<file path="config.mk">
export PLATFORM = asap7
export DESIGN_NAME = nibble_serial_adder_flat
export DESIGN_NICKNAME = d
export VERILOG_FILES = /design/src/rtl/nibble_serial_adder_if.sv /design/src/rtl/nibble_serial_adder.sv /design/src/flat_wrapper.sv
export SDC_FILE = /design/constraint.sdc
export NUM_CORES = 1
export LEC_CHECK = 0
export BUFFER_PORTS_ARGS = -buffer_cell BUFx2_ASAP7_75t_R
export CORE_MARGIN = 2
export CORE_UTILIZATION = 45
export CORNER = TC
export CTS_BUF_LIST = BUFx2_ASAP7_75t_R
export CTS_CLUSTER_DIAMETER = 25
export DETAILED_ROUTE_END_ITERATION = 10
export GPL_TIMING_DRIVEN = 0
export PLACE_DENSITY = 0.68
export SYNTH_ARGS = -nofsm -noshare
export SYNTH_HDL_FRONTEND = slang
export SYNTH_SLANG_ARGS = --single-unit
</file>
<file path="constraint.sdc">
# times in ps, capacitances in fF
create_clock -name clk -period 480 [get_ports clk]
set_input_delay 48 -clock clk [delete_from_list [all_inputs] [get_ports clk]]
set_output_delay 48 -clock clk [all_outputs]
set_load 5 [all_outputs]
</file>
<file path="src/rtl/nibble_serial_adder_if.sv">
// rtl/nibble_serial_adder_if.sv - operand/result handshake bundle for nibble_serial_adder
//
// Signals:
//   in_valid/in_ready    operand handshake (master -> slave)
//   in_a, in_b, in_cin   operands and carry-in
//   out_valid/out_ready  result handshake (slave -> master)
//   out_sum, out_cout    WIDTH-bit sum and carry out of the MSB nibble
//   out_ovf              signed overflow of the addition
//   busy                 adder is working on or holding a result
interface nibble_serial_adder_if #(
    parameter int WIDTH = 16
);
    logic             in_valid;
    logic             in_ready;
    logic [WIDTH-1:0] in_a;
    logic [WIDTH-1:0] in_b;
    logic             in_cin;
    logic             out_valid;
    logic             out_ready;
    logic [WIDTH-1:0] out_sum;
    logic             out_cout;
    logic             out_ovf;
    logic             busy;

    modport master (
        output in_valid, in_a, in_b, in_cin, out_ready,
        input  in_ready, out_valid, out_sum, out_cout, out_ovf, busy
    );

    modport slave (
        input  in_valid, in_a, in_b, in_cin, out_ready,
        output in_ready, out_valid, out_sum, out_cout, out_ovf, busy
    );
endinterface

</file>
<file path="src/rtl/nibble_serial_adder.sv">
// rtl/nibble_serial_adder.sv - sequential WIDTH-bit adder, one nibble per cycle
//
// fourbitadd: combinational 4-bit adder slice.
//   fa, fb  nibble operands; fcin carry-in; fy nibble sum; fcout carry-out.
//
// nibble_serial_adder: accepts operands in IDLE, feeds one nibble per cycle
// (LSB first) through fourbitadd with the carry held in a register, then
// presents the result until the consumer takes it.
//   clk    rising-edge clock
//   rst_n  synchronous reset, active low
//   bus    nibble_serial_adder_if.slave (operand/result handshakes, busy)
module fourbitadd (
    input  logic [3:0] fa,
    input  logic [3:0] fb,
    input  logic       fcin,
    output logic [3:0] fy,
    output logic       fcout
);
    assign {fcout, fy} = {1'b0, fa} + {1'b0, fb} + {4'b0000, fcin};
endmodule

module nibble_serial_adder #(
    parameter int WIDTH = 16
) (
    input  logic                 clk,
    input  logic                 rst_n,
    nibble_serial_adder_if.slave bus
);
    localparam int NIBBLES = WIDTH / 4;
    localparam int CW      = (NIBBLES > 1) ? $clog2(NIBBLES) : 1;
    localparam logic [CW-1:0] LAST = CW'(NIBBLES - 1);

    localparam logic [1:0] S_IDLE = 2'd0;
    localparam logic [1:0] S_RUN  = 2'd1;
    localparam logic [1:0] S_DONE = 2'd2;

    logic [1:0]       r_state;
    logic [WIDTH-1:0] r_a;
    logic [WIDTH-1:0] r_b;
    logic             r_carry;
    logic [CW-1:0]    r_count;
    logic [WIDTH-1:0] r_sum;
    logic             r_cout;
    logic             r_ovf;

    logic [WIDTH-1:0] w_a_shift;
    logic [WIDTH-1:0] w_b_shift;
    logic [3:0]       w_fa;
    logic [3:0]       w_fb;
    logic [3:0]       w_fy;
    logic             w_fcout;

    // Current nibble selected by shifting the latched operands down by 4*count.
    assign w_a_shift = r_a >> {r_count, 2'b00};
    assign w_b_shift = r_b >> {r_count, 2'b00};
    assign w_fa      = w_a_shift[3:0];
    assign w_fb      = w_b_shift[3:0];

    fourbitadd u_add (
        .fa    (w_fa),
        .fb    (w_fb),
        .fcin  (r_carry),
        .fy    (w_fy),
        .fcout (w_fcout)
    );

    always_ff @(posedge clk) begin
        if (!rst_n) begin
            r_state <= S_IDLE;
            r_a     <= '0;
            r_b     <= '0;
            r_carry <= 1'b0;
            r_count <= '0;
            r_sum   <= '0;
            r_cout  <= 1'b0;
            r_ovf   <= 1'b0;
        end else begin
            case (r_state)
                S_IDLE: begin
                    if (bus.in_valid) begin
                        r_a     <= bus.in_a;
                        r_b     <= bus.in_b;
                        r_carry <= bus.in_cin;
                        r_count <= '0;
                        r_sum   <= '0;
                        r_state <= S_RUN;
                    end
                end
                S_RUN: begin
                    for (int n = 0; n < NIBBLES; n++) begin
                        if (r_count == CW'(n)) begin
                            r_sum[4*n +: 4] <= w_fy;
                        end
                    end
                    r_carry <= w_fcout;
                    if (r_count == LAST) begin
                        r_cout  <= w_fcout;
                        // Carry into the MSB bit is recovered from the sum bit:
                        // cin_msb = a ^ b ^ y; overflow when it differs from cout.
                        r_ovf   <= w_fcout ^ (w_fa[3] ^ w_fb[3] ^ w_fy[3]);
                        r_count <= '0;
                        r_state <= S_DONE;
                    end else begin
                        r_count <= r_count + 1'b1;
                    end
                end
                S_DONE: begin
                    if (bus.out_ready) begin
                        r_state <= S_IDLE;
                    end
                end
                default: begin
                    r_state <= S_IDLE;
                end
            endcase
        end
    end

    assign bus.in_ready  = (r_state == S_IDLE);
    assign bus.out_valid = (r_state == S_DONE);
    assign bus.busy      = (r_state != S_IDLE);
    assign bus.out_sum   = r_sum;
    assign bus.out_cout  = r_cout;
    assign bus.out_ovf   = r_ovf;
endmodule

</file>
<file path="src/flat_wrapper.sv">
// flat-port wrapper written by rule: the top's interface ports become plain ports
module nibble_serial_adder_flat 
#(
    parameter int WIDTH = 16
)
  (clk, rst_n, bus_in_valid, bus_in_a, bus_in_b, bus_in_cin, bus_out_ready, bus_in_ready, bus_out_valid, bus_out_sum, bus_out_cout, bus_out_ovf, bus_busy);
  nibble_serial_adder_if #(.WIDTH(WIDTH)) bus_i ();
  input  logic clk;
  input  logic rst_n;
  input wire logic [$bits(bus_i.in_valid)-1:0] bus_in_valid;
  input wire logic [$bits(bus_i.in_a)-1:0] bus_in_a;
  input wire logic [$bits(bus_i.in_b)-1:0] bus_in_b;
  input wire logic [$bits(bus_i.in_cin)-1:0] bus_in_cin;
  input wire logic [$bits(bus_i.out_ready)-1:0] bus_out_ready;
  output wire logic [$bits(bus_i.in_ready)-1:0] bus_in_ready;
  output wire logic [$bits(bus_i.out_valid)-1:0] bus_out_valid;
  output wire logic [$bits(bus_i.out_sum)-1:0] bus_out_sum;
  output wire logic [$bits(bus_i.out_cout)-1:0] bus_out_cout;
  output wire logic [$bits(bus_i.out_ovf)-1:0] bus_out_ovf;
  output wire logic [$bits(bus_i.busy)-1:0] bus_busy;
  assign bus_i.in_valid = bus_in_valid;
  assign bus_i.in_a = bus_in_a;
  assign bus_i.in_b = bus_in_b;
  assign bus_i.in_cin = bus_in_cin;
  assign bus_i.out_ready = bus_out_ready;
  assign bus_in_ready = bus_i.in_ready;
  assign bus_out_valid = bus_i.out_valid;
  assign bus_out_sum = bus_i.out_sum;
  assign bus_out_cout = bus_i.out_cout;
  assign bus_out_ovf = bus_i.out_ovf;
  assign bus_busy = bus_i.busy;
  nibble_serial_adder #(.WIDTH(WIDTH)) u_core (.clk(clk), .rst_n(rst_n), .bus(bus_i));
endmodule
</file>
==> results.md, run 1 <==
- Setup slack closes at 41.0 ps.
- The path type of the worst min-delay path is primary input to flip-flop.
- For the worst-skew pair, the clock arrives at the later sink with an insertion delay of just over 60 ps.
- The number of hold-slack violations in the final timing report came to 0.
- The share of synthesized area occupied by flip-flops and latches is 39.5%.
- The worst relative slew slack is 81.5%.
- The endpoint identified for the worst register-to-register timing path is u_core.bus.out_ovf.
- Setup violations remaining at the end of the flow were counted as 0.
- The path with the worst hold slack has its endpoint at u_core.r_state[1].
- Prior to clock tree synthesis, the placed netlist has a worst setup slack of 2.98 ps.
- Counting along the longest clock path gives a buffer depth of 2.
- Max-cap violations in this run came to 0.
- In this run the most used layer during global routing was M2.
- The leakage power summed over all cells is 39.6 nW.
- The number of nets in the synthesized netlist is 361.
- The slew at the pin closest to its max-slew limit is about 59 ps.
- The buffer and inverter count on the worst path is 4.
- CTS built an H-tree with a depth of 2.
- The slowest cell on the critical path is DFFHQNx1_ASAP7_75t_R.
- Setup repair after global routing left no endpoint under its margin.
- The CTS tree is done.
- The signed area change from the synthesized netlist to the final layout is 16.4%.
- The x dimension of the die is about 13 µm.
- The kind of end point of the critical path is a flip-flop.
- After routing the design area is between 40 and 50 µm².
- The peak ir drop on the vdd network is 1.56 mV.
- The worst setup path is of the flip-flop to flip-flop kind.
- The most frequent standard cell in the layout excluding fill and tap cells is BUFx2_ASAP7_75t_R.
- The M4 global-route usage is 2.32%.
- From bottom edge to top edge, the die measures 13.5 µm.
- The largest net degree at the start of global routing is 17.
- The maximum net fanout on the critical path is 19.
- The number of standard cells after synthesis is 322.
- Fill cells in the final layout number 503.
- The DRC violation total after the first TritonRoute iteration is between 90 and 100.
- Counting instances, the worst hold path has a depth of 3.
- For this run, design rule violations remaining after detail routing come to 0.
- The worst path uses 91.5% of the clock period.
- At the worst endpoint, the arrival time is 503 ps.
- The worst setup path is launched from a flip-flop.
- The number of primary I/O pins is 58.
- The number of antenna diodes is 0.
- The final wirelength is 887 µm.
- The initial utilization of the core area, before any placement, comes to 47.1%.
- The per-cell via count in the routed design is 6.71.
- The die covers roughly 180 µm².
- The max-slew violation count is 0.
- The area of the core is 86.3 µm².
- The M2 usage is about an eighth.
- Data on the critical path is required at its endpoint by 544 ps.
- Clock-pin slew was measured on the worst setup and hold paths at a little over 50 ps.
- The number of synthesized register bits is 55.
- The number of placed cells counting well taps is 446.
- The synthesized area per cell is 0.126 µm².
- The congestion estimate from routability-driven global placement came to 0.570.
- The register-to-register setup slack is 41 ps.
- TritonCTS created 5 clock buffers.
- The post-DP HPWL is 692 µm.
- The number of nets still failing antenna checks after routing is 0.
- Clock tree synthesis selected as its root buffer the cell BUFx2_ASAP7_75t_R.
- For this run, the number of standard cells in the final layout without fillers is 454.
- For this run, the number of Yosys warnings is 1.
- In this run the critical register-to-register path is launched from u_core.r_count[0].
- Once the clock tree was built, the resizer swapped 0 gates to a different size.
- The first global-routing pass estimated 1420 µm of wire.
- Dividing the detail-routed wire length by the instance count gives 1.95 µm.
- For this run, global-route usage on M3 was measured as 11.4%.
- The total power density per cell area is 6390 mW/mm².
- The unique cell type count in the Yosys netlist is 29.
- The top cell types in the final layout, fill and taps aside, are 82 x BUFx2_ASAP7_75t_R, 56 x OA211x2_ASAP7_75t_R, 55 x DFFHQNx1_ASAP7_75t_R, 45 x INVx1_ASAP7_75t_R, 44 x NAND2x1_ASAP7_75t_R.
- The post-route netlist has 43.5% of its cells at a drive strength greater than 1.
- The largest single stage delay on the critical path is ~66 ps.
- The kind of cell with the highest combined delay along the critical path is compound AO/OA/AOI/OAI gates.
- The number of clock sinks is 55.
- Between clock sinks in the finished design, the worst skew comes to 6.81 ps.
- The aggregate negative setup slack is 0 ps.
- The net count of the finished layout is roughly 420.
- The number of detailed-routing iterations run before antenna repair is 3.
- For this run, the top clock speed supported by timing is 2.28 GHz.
- For the finished layout, the period the worst path requires is roughly 440 ps.
- The startpoint of the worst hold path is bus_out_ready.
- The port buffer count is 56.
- The sum of overflow across all layers after global routing is 0.
- The via count of the routed design is 3046.
- The total track usage is 5.95%.
- In this run the core area contains 34 standard-cell rows.
- The flow ran to the end, and the final reports show no timing, DRC or antenna violations.
- The synthesized netlist occupies a cell area of 40.6 µm².
- The total placed instance area is about 47 µm².
- The via count of the first global-routing pass is 2865.
- The instance count on the critical path is 13.
- Counting cells, the worst reg-to-reg path comes to 13.
- Traced cell by cell, the critical path runs through BUFx6f -> BUFx3 -> NAND2x1 -> OA211x2 -> AO21x1 -> FAx1 -> INVx1 -> FAx1 -> INVx1 -> OR3x1 -> AND4x1 -> OA221x2 -> OA31x2.
[synth_stat cells]
master	count	area [µm²]
AND2x2_ASAP7_75t_R	6	0.525
AND3x1_ASAP7_75t_R	5	0.437
AND4x1_ASAP7_75t_R	4	0.408
AND4x2_ASAP7_75t_R	1	0.117
AO21x1_ASAP7_75t_R	27	2.36
AO22x1_ASAP7_75t_R	4	0.525
AO32x1_ASAP7_75t_R	2	0.233
AO33x2_ASAP7_75t_R	3	0.437
AOI211x1_ASAP7_75t_R	1	0.175
AOI21x1_ASAP7_75t_R	4	0.467
BUFx2_ASAP7_75t_R	22	1.60
BUFx3_ASAP7_75t_R	1	0.0875
BUFx6f_ASAP7_75t_R	1	0.146
DFFHQNx1_ASAP7_75t_R	55	16.0
FAx1_ASAP7_75t_R	2	0.408
INVx1_ASAP7_75t_R	45	1.97
NAND2x1_ASAP7_75t_R	44	3.85
NAND3x1_ASAP7_75t_R	1	0.160
NOR2x1_ASAP7_75t_R	7	0.612
OA211x2_ASAP7_75t_R	56	6.53
OA21x2_ASAP7_75t_R	3	0.306
OA221x2_ASAP7_75t_R	2	0.467
OA22x2_ASAP7_75t_R	1	0.146
OA31x2_ASAP7_75t_R	1	0.219
OAI21x1_ASAP7_75t_R	5	0.583
OR2x2_ASAP7_75t_R	6	0.525
OR3x1_ASAP7_75t_R	9	0.787
OR4x1_ASAP7_75t_R	3	0.306
XOR2x2_ASAP7_75t_R	1	0.160
[tightest hold or removal path, delay by kind of cell]
family / cells / cell delay (ps)
and+or+nand+nor: 1 / 16
AOI/OAI and AO/OA: 1 / 9
buffers and inverters: 1 / 14
[layout make-up]
class | count | area, µm² | area share [%]
multi-input combinational | 198 | 20.7 | 43.9
sequential | 55 | 16.0 | 34.0
timing repair buffer | 57 | 4.17 | 8.83
tap | 68 | 1.98 | 4.20
inverter | 45 | 1.97 | 4.17
buffer | 23 | 1.76 | 3.73
clock buffer | 5 | 0.365 | 0.772
clock inverter | 3 | 0.204 | 0.432
[layer usage]
| layer | vias to the layer above | routed length (µm) | part of all wire (%) |
|---|---|---|---|
| M1 | 1238 | - | - |
| M2 | 1622 | 368 | 41 |
| M3 | 146 | 403 | 45 |
| M4 | 40 | 72 | 8.1 |
| M5 | 0 | 43 | 4.8 |
| M6 | 0 | 0 | 0 |
| M7 | - | 0 | 0 |
[sequential cells by signal, indices dropped and copies added, names as in the netlist]
signal,flops
u_core.bus.out_sum,16
u_core.r_a,16
u_core.r_b,16
u_core.r_count,2
u_core.r_state,2
u_core.bus.out_cout,1
u_core.bus.out_ovf,1
u_core.r_carry,1
[through the flow]
| step | utilization [%] | hold slack (ps) | power [mW] |
|---|---|---|---|
| after floorplan | - | 60.8 | 0.233 |
| after detailed placement | 54.1 | 63.9 | 0.251 |
| final | 54.8 | 4.47 | 0.302 |
| after CTS | 54.9 | 4.31 | 0.303 |
| after global placement | 54.1 | 63.5 | 0.250 |
| after global routing | 54.8 | 1.07 | 0.312 |
[worst max-delay path by stage]
stage	from	to	slack, ps
6_report	u_core.r_count[0]	u_core.bus.out_ovf	41
5_1_grt	u_core.r_count[0]	u_core.bus.out_sum[14]	21
4_1_cts	u_core.r_count[0]	u_core.bus.out_ovf	11
3_5_place_dp	u_core.r_count[0]	u_core.bus.out_ovf	3
3_3_place_gp	u_core.r_count[0]	u_core.bus.out_ovf	5
2_1_floorplan	u_core.r_count[0]	u_core.bus.out_ovf	32
[kinds of logic after synthesis]
family / share of synthesized area [%]
flip-flops: 39.5
AO/OA/AOI/OAI: 30.7
adder cells (fa/ha/maj): 1.01
XOR/XNOR: 0.395
buffers and inverters: 9.38
AND/OR/NAND/NOR: 19.0
[power by group]
part           switching, mW  internal [mW]
clock network         0.0445         0.0129
registers            0.00553          0.147
logic                 0.0480         0.0435
[repair_timing]
action	CTS	global route
gates cloned	0	0
pin swaps	1	0
setup buffers	1	0
hold buffers	0	0
endpoints found under the setup margin	1	5
Note: power is estimated with default switching activity, not from simulation.
==> run 2: changes to the inputs <==
Settings changed: ABC_AREA from default to 1.
==> run 2 against run 1 <==
Against the previous run:
- die area up 0.21%
- via count down 6.4%
- sequential power about the same
- maximum frequency up 6.1%
- clock skew down 0.072 ps
- total power down 0.83%
- sequential cell count unchanged
- critical path depth down 2
- clock power down 2%
- register-to-register slack better by 25 ps
==> results.md, run 2 <==
- The flow ran to the end, and the final reports show no timing, DRC or antenna violations.
- In the synthesized netlist, the cells that appear most often are 55 x DFFHQNx1_ASAP7_75t_R, 50 x INVx1_ASAP7_75t_R, 45 x OA21x2_ASAP7_75t_R.
- The sum of overflow across all layers after global routing is 0.
- The unique cell type count in the Yosys netlist is 27.
- The endpoint of the worst register-to-register path is u_core.bus.out_sum[2].
- The share of synthesized area occupied by flip-flops and latches is 39.4%.
- The CTS tree is done.
- The top cell types in the final layout, fill and taps aside, are 104 x BUFx2_ASAP7_75t_R, 55 x DFFHQNx1_ASAP7_75t_R, 50 x INVx1_ASAP7_75t_R, 45 x OA21x2_ASAP7_75t_R, 38 x AOI21x1_ASAP7_75t_R.
- The max-slew violation count came to 0.
- The per-cell via count in the routed design is 5.90.
- The number of hold-slack violations in the final timing report is 0.
- The worst hold slack is between 4 and 5 ps.
- The highest clock rate is 2.42 GHz.
- Once detail routing completed, the nets flagged for antenna violations numbered 0.
- The number of placed cells counting well taps is 446.
- The synthesized area per cell is roughly 0.13 µm².
- The synthesized netlist net count is between 300 and 400.
- Post-CTS repair changed the size of 0 cells.
- The maximum net fanout on the critical path is 10.
- The endpoint of the worst hold path is u_core.r_a[13].
- Summing every instance area after synthesis gives between 40 and 50 µm².
- After routing, the total negative slack on setup checks comes to 0 ps.
- The finished cells cover 49.5 µm².
- At the end of routability-driven placement, the weighted congestion stood at 0.556.
- The post-DP HPWL is 643 µm.
- The area of the core is about 87 µm².
- In the routed design, unresolved DRC markers number 0.
- The die is 13.5 µm wide.
- The final standard cell utilization of the core is between 50% and 60%.
- The leakage power summed over all cells is between 40 and 50 nW.
- The clock drives 55 sinks.
- Buffers inserted during clock tree synthesis total 5.
- The total M3 wirelength after detailed routing is 352 µm.
- The longest clock path from root to sink contains 2 buffers.
- Setup repair after global routing left no endpoint under its margin.
- After layout, the minimum clock period comes to a little over 400 ps.
- The number of standard cells after synthesis is 321.
- The final setup violation count is 0.
- For this run, the detailed router's first-pass iteration total came to 3.
- The detailed router placed between 2000 and 3000 vias in this run.
- The port buffer count is between 50 and 60.
- After clock tree synthesis, the clock-pin slew on the worst setup and hold paths is 46 ps.
- The part of the cycle the worst path needs is 86.2%.
- The floorplan step set the die height to around 14 µm.
- Entering global routing, the biggest net connects 17 pins.
- Once the floorplan was initialized, standard cells occupied 46.9% of the core.
- The total placed instance area is 46.8 µm².
- The kind of end point of the critical path is a flip-flop.
- The number of antenna diodes is 0.
- The most frequent standard cell in the layout excluding fill and tap cells is BUFx2_ASAP7_75t_R.
- Yosys attributes the largest share of cell area to DFFHQNx1_ASAP7_75t_R 39%, OA21x2_ASAP7_75t_R 11%, AOI21x1_ASAP7_75t_R 11%, NOR2x1_ASAP7_75t_R 6.7%, INVx1_ASAP7_75t_R 5.4%.
- The synthesized design contains 55 register bits.
- Among all cell types in the netlist, the one instantiated most often is DFFHQNx1_ASAP7_75t_R.
- The startpoint of the worst hold path is bus_in_a[13].
- IR analysis of the VDD net gives a maximum drop of 1.77 mV.
- The floorplan step defined a die boundary enclosing roughly 180 µm².
- Across all register-to-register paths, the minimum setup slack is 66 ps.
- The via count of the first global-routing pass came to 2651.
- The detailed-routing wirelength on M2 is around 340 µm.
- Across the routed clock network, the largest skew measured is 6.74 ps.
- The ratio of cells with drive above 1 in the final layout is 45.5%.
- The slew at the pin closest to its max-slew limit is 66.5 ps.
- Measured in cells, the most critical reg-to-reg path has a length of 11.
- The count of cells along the worst hold path is 2.
- The number of primary I/O pins is slightly below 60.
- The total power density per cell area is 6040 mW/mm².
- Buffers added to address setup during post-CTS repair amount to 0.
- The number of standard cells in the final layout excluding fillers is 483.
- The total track usage is under 10%.
- The path type of the worst min-delay path is primary input to flip-flop.
- The wire length of the first global-routing pass is 1280 µm.
- Across the run, the number of max-cap violations was 0.
- By startpoint and endpoint, the worst setup path is classified as flip-flop to flip-flop.
- The element type at the critical path start is a flip-flop.
- The number of hold buffers added after CTS was 0.
- Of all flip-flops after synthesis, the portion carrying an async set or reset was 0%.
- For the worst setup path, the data required time is 526 ps.
- The M4 wirelength from detailed routing is ~67 µm.
- The routed design has 794 µm of wire.
- The signed area change from the synthesized netlist to the final layout is 21.7%.
- The worst relative slew slack is 79.2%.
- The number of inserted filler cells in the final layout is approximately 510.
- The start of the worst register-to-register path is u_core.r_count[0].
- The number of warnings reported in the yosys synthesis log is 1.
- The top flip-flop cell by instance count after synthesis is DFFHQNx1_ASAP7_75t_R.
- For this run, the post-layout net count is between 400 and 500.
- The clock insertion delay at the later pin of the skew report is 60 ps.
- The number of rows created at floorplan is 34.
- The deepest level of the CTS H-tree is 2.
- At the worst endpoint, the arrival time is 460 ps.
- The synthesized design devotes to its leading area cell type 39.4% of total area.
- The average wire per cell in the routed design is about 1.6 µm.
- The DRC violation total after the first TritonRoute iteration is 50.
- Of all cell types, the one taking the most synthesized area is DFFHQNx1_ASAP7_75t_R.
- The tree is rooted in a BUFx2_ASAP7_75t_R.
## run 2: cell types whose count changed in the layout (fill, tap and decap cells not counted), moves of 8 or more
cell	delta
OR3x1_ASAP7_75t_R	-9
NAND2x1_ASAP7_75t_R	-34
NAND2x2_ASAP7_75t_R	+11
AO21x1_ASAP7_75t_R	-8
BUFx2_ASAP7_75t_R	+22
AOI21x1_ASAP7_75t_R	+34
OA211x2_ASAP7_75t_R	-48
NOR2x1_ASAP7_75t_R	+24
OA21x2_ASAP7_75t_R	+42
## run 2: per-layer routing
metal  vias up  track usage, %  part of all wire (%)
M1        1220               -                     -
M2        1470            12.1                    42
M3         130            10.4                    44
M4          32            2.34                   8.4
M5           0            1.57                   4.5
M6           0               0                     0
M7           -               0                     0
## run 2: cells by family after synthesis
group           synth area share, %
compound gates                 34.0
xor+xnor                      0.430
fa+ha+maj                      1.00
buf+inv                        10.4
flops                          39.4
simple gates                   14.8
## run 2: final cells by class
cell class / count / area, µm² / area share [%]
Buffer: 16 / 1.52 / 3.06
Tap cell: 68 / 1.98 / 4.00
Inverter: 58 / 2.73 / 5.50
Clock inverter: 2 / 0.146 / 0.294
Multi-Input combinational cell: 192 / 20.4 / 41.2
Timing Repair Buffer: 86 / 6.27 / 12.7
Clock buffer: 6 / 0.437 / 0.883
Sequential cell: 55 / 16.0 / 32.4
## run 2: power breakdown
| part | total [mW] | leakage [nW] | internal, mW | switching (mW) |
|---|---|---|---|---|
| Sequential | 0.154 | 12.4 | 0.148 | 0.00648 |
| Clock | 0.0565 | 0.563 | 0.0144 | 0.0422 |
| Combinational | 0.0887 | 29.0 | 0.0387 | 0.0500 |
## run 2: how the worst max path moves through the flow
| stage | start | to | slack [ps] |
|---|---|---|---|
| 6_report | u_core.r_count[0] | u_core.bus.out_sum[2] | 66 |
| 5_1_grt | u_core.r_count[0] | u_core.bus.out_sum[5] | 42 |
| 4_1_cts | u_core.r_count[0] | u_core.bus.out_sum[1] | 61 |
| 3_5_place_dp | u_core.r_count[0] | u_core.bus.out_sum[5] | 67 |
| 3_3_place_gp | u_core.r_count[0] | u_core.bus.out_sum[9] | 65 |
| 2_1_floorplan | u_core.r_count[0] | u_core.bus.out_sum[10] | 100 |
## run 2: critical path: stages, from the launching register on
cell and delay, ps:
DFFHQNx1_ASAP7_75t_R 78, BUFx6f_ASAP7_75t_R 34, NAND2x1_ASAP7_75t_R 19, INVx1_ASAP7_75t_R 20, AO22x1_ASAP7_75t_R 31, AO221x1_ASAP7_75t_R 37, FAx1_ASAP7_75t_R 38, INVx1_ASAP7_75t_R 21
FAx1_ASAP7_75t_R 31, NOR2x1_ASAP7_75t_R 24, OR3x2_ASAP7_75t_R 47, AOI21x1_ASAP7_75t_R 15
## run 2: per-stage QoR
step,power (mW),setup slack [ps]
final,0.299,66.2
after global routing,0.310,41.7
after CTS,0.298,61.3
after detailed placement,0.246,66.9
after global placement,0.245,65.1
after floorplan,0.229,99.9
==> run 3: changes to the inputs <==
Clock period 480 ps to 530 ps, I/O delays scaled along.
==> run 3 against run 2 <==
Against the previous run:
- critical path type unchanged
- final cell count is 6.0% lower
- clock skew decreased by 0.18 ps
- global-route usage did not move
- highest routed layer unchanged
- critical path depth is the same
==> results.md, run 3 (same netlist as run 2, synthesis figures left out) <==
- The critical path in this run is classified as flip-flop to flip-flop.
- The peak ir drop on the vdd network is about 1.6 mV.
- After clock tree synthesis, the setup repair step added 0 buffers.
- The floorplan step defined a die boundary enclosing between 150 and 200 µm².
- The most numerous cell type found on the critical path is INVx1_ASAP7_75t_R.
- Walking the worst path, the cells encountered are BUFx6f -> NAND2x1 -> INVx1 -> AO22x1 -> AO221x1 -> FAx1 -> INVx1 -> FAx1 -> INVx1 -> AO21x1 -> OA211x2.
- The worst hold path passes through 2 cells.
- The post-cts resize count is 0.
- The wire length of the first global-routing pass is 1280 µm.
- The kind of end point of the critical path is a flip-flop.
- The number of hold-slack violations in the final timing report is 0.
- After detailed routing, the average wire length per cell comes to 1.70 µm.
- At the pin with the least slew margin, the transition time is 66.4 ps.
- The worst path needs 414 ps of the cycle, external delays included.
- The worst relative slew slack is 79.2%.
- The overall power is 267 µW.
- The element type at the critical path start is a flip-flop.
- In the layout the commonest cells are 75 x BUFx2_ASAP7_75t_R, 55 x DFFHQNx1_ASAP7_75t_R, 50 x INVx1_ASAP7_75t_R, 45 x OA21x2_ASAP7_75t_R, 38 x AOI21x1_ASAP7_75t_R.
- In this run the static leakage power is 40.0 nW.
- Global routing consumed, over all layers together, 5.40% of the routing resources.
- The root buffer selected by CTS is BUFx2_ASAP7_75t_R.
- In this run the power density over the cells is 5640 mW/mm².
- Measured in cells, the most critical reg-to-reg path has a length of 11.
- The part of the cycle the worst path needs is 78.1%.
- Routability-driven placement finished with a final weighted congestion of between 0.5 and 0.6.
- The number of rows created at floorplan is 34.
- Clock tree synthesis inserted a total of 5 buffers.
- The critical path required time is 580 ps.
- The number of standard cells in the final layout excluding fillers is approximately 450.
- The detailed router finished its first iteration with 37 violations.
- The run finished with clean final reports.
- The slowest cell on the critical path is DFFHQNx1_ASAP7_75t_R.
- The layout has 510 filler cells.
- The CTS tree is done.
- The number of primary I/O pins is 58.
- In the final timing run, aggregate negative setup slack is 0 ps.
- The area of the core is 86.8 µm².
- The number of detailed-routing iterations run before antenna repair is 3.
- The min-delay analysis places its worst path in the category primary input to flip-flop.
- In this run the number of H-tree levels came out at 2.
- The final-stage net count is roughly 420.
- Setup violations remaining at the end of the flow were counted as 0.
- The detailed router placed 2711 vias in this run.
- The data arrival at the endpoint of the critical path is 464 ps.
- At the later pin of the worst-skew pair, clock insertion delay measures ~60 ps.
- Clock-pin slew was measured on the worst setup and hold paths at 49 ps.
- In the routed layout, each cell is associated on average with a via count of 5.97.
- The initial standard-cell utilization of the core is between 40% and 50%.
- Summing all non-filler instances in the final layout gives an area of 47.4 µm².
- The library cell used most frequently in the layout, excluding fill and tap cells, is BUFx2_ASAP7_75t_R.
- Summed over all layers, the global routing overflow is 0.
- The die is 13.5 µm tall.
- Setup repair after global routing left no endpoint under its margin.
- From left edge to right edge, the die measures about 14 µm.
- The tool flagged a number of max-cap violations equal to 0.
- The maximum net fanout on the critical path is 10.
- Wires add up to slightly below 800 µm.
- The ratio of cells with drive above 1 in the final layout is roughly two fifths.
- The number of clock sinks is between 50 and 60.
- The post-DP HPWL is 643 µm.
- For this design, the CTS-stage hold fixing added 0 buffers.
- The count of buffers added on input and output ports is 57.
- The largest buffer count on any clock path is 2.
- The count of nets left with antenna violations once routing finished came out at 0.
- On the worst path, the slowest cell contributes a delay of 78 ps.
- The number of placed cells counting well taps is 446.
- Summing all placed instances gives a cell area of 46.8 µm².
- The setup skew after layout is 6.56 ps.
- The number of antenna diodes is 0.
- The max-slew violation count is 0.
- For this run, the top clock speed supported by timing is roughly 2.4 GHz.
- The via count of the first global-routing pass is 2651.
- The largest net degree at the start of global routing is 17.
- The area growth from synthesis to layout is 16.5%.
- The number of DRC violations after detailed routing is 0.
## run 3: cell count changes in the layout (fill, tap and decap cells not counted)
cell	delta
BUFx2_ASAP7_75t_R	-29
## run 3: critical path, delay by kind of cell (launching register included)
family          cells  cell delay, ps
compound gates      4             115
fa+ha+maj           2              89
buf+inv             4             100
flops               1              78
simple gates        1              19
## run 3: metrics by stage
stage | setup slack, ps | util [%] | hold slack (ps)
after detailed placement | 117 | 54.0 | 63.8
after CTS | 111 | 54.7 | 5.56
final | 116 | 54.7 | 6.35
after global routing | 91.7 | 54.7 | 1.28
after floorplan | 150 | - | 63.8
after global placement | 115 | 54.0 | 63.4
## run 3: report_power, final
part,internal (mW),switching [mW]
clock,0.0130,0.0381
sequential,0.134,0.00588
combinational,0.0323,0.0443
total,0.179,0.0883
## run 3: area by class of cell
type                            count  area (µm²)  share of cell area [%]
Buffer                             16        1.52                    3.20
Clock buffer                        6       0.437                   0.922
Clock inverter                      2       0.146                   0.307
Inverter                           58        2.73                    5.75
Multi-Input combinational cell    192        20.4                    43.1
Sequential cell                    55        16.0                    33.8
Tap cell                           68        1.98                    4.18
Timing Repair Buffer               57        4.16                    8.76
## run 3: worst paths after layout
check             slack, ps                     end                   start
hold / removal            6          u_core.r_b[14]            bus_in_b[14]
hold reg to reg          62  u_core.bus.out_sum[12]  u_core.bus.out_sum[12]
setup reg to reg        116   u_core.bus.out_sum[5]       u_core.r_count[0]
setup / recovery        116   u_core.bus.out_sum[5]       u_core.r_count[0]
## run 3: routing by layer
metal / vias up / global-route usage, % / wire length, µm / part of all wire, %
M1: 1162 / - / - / -
M2: 1393 / 12.1 / 324 / 42
M3: 126 / 10.4 / 348 / 45
M4: 30 / 2.34 / 71 / 9.2
M5: 0 / 1.57 / 27 / 3.5
M6: 0 / 0 / 0 / 0
M7: - / 0 / 0 / 0
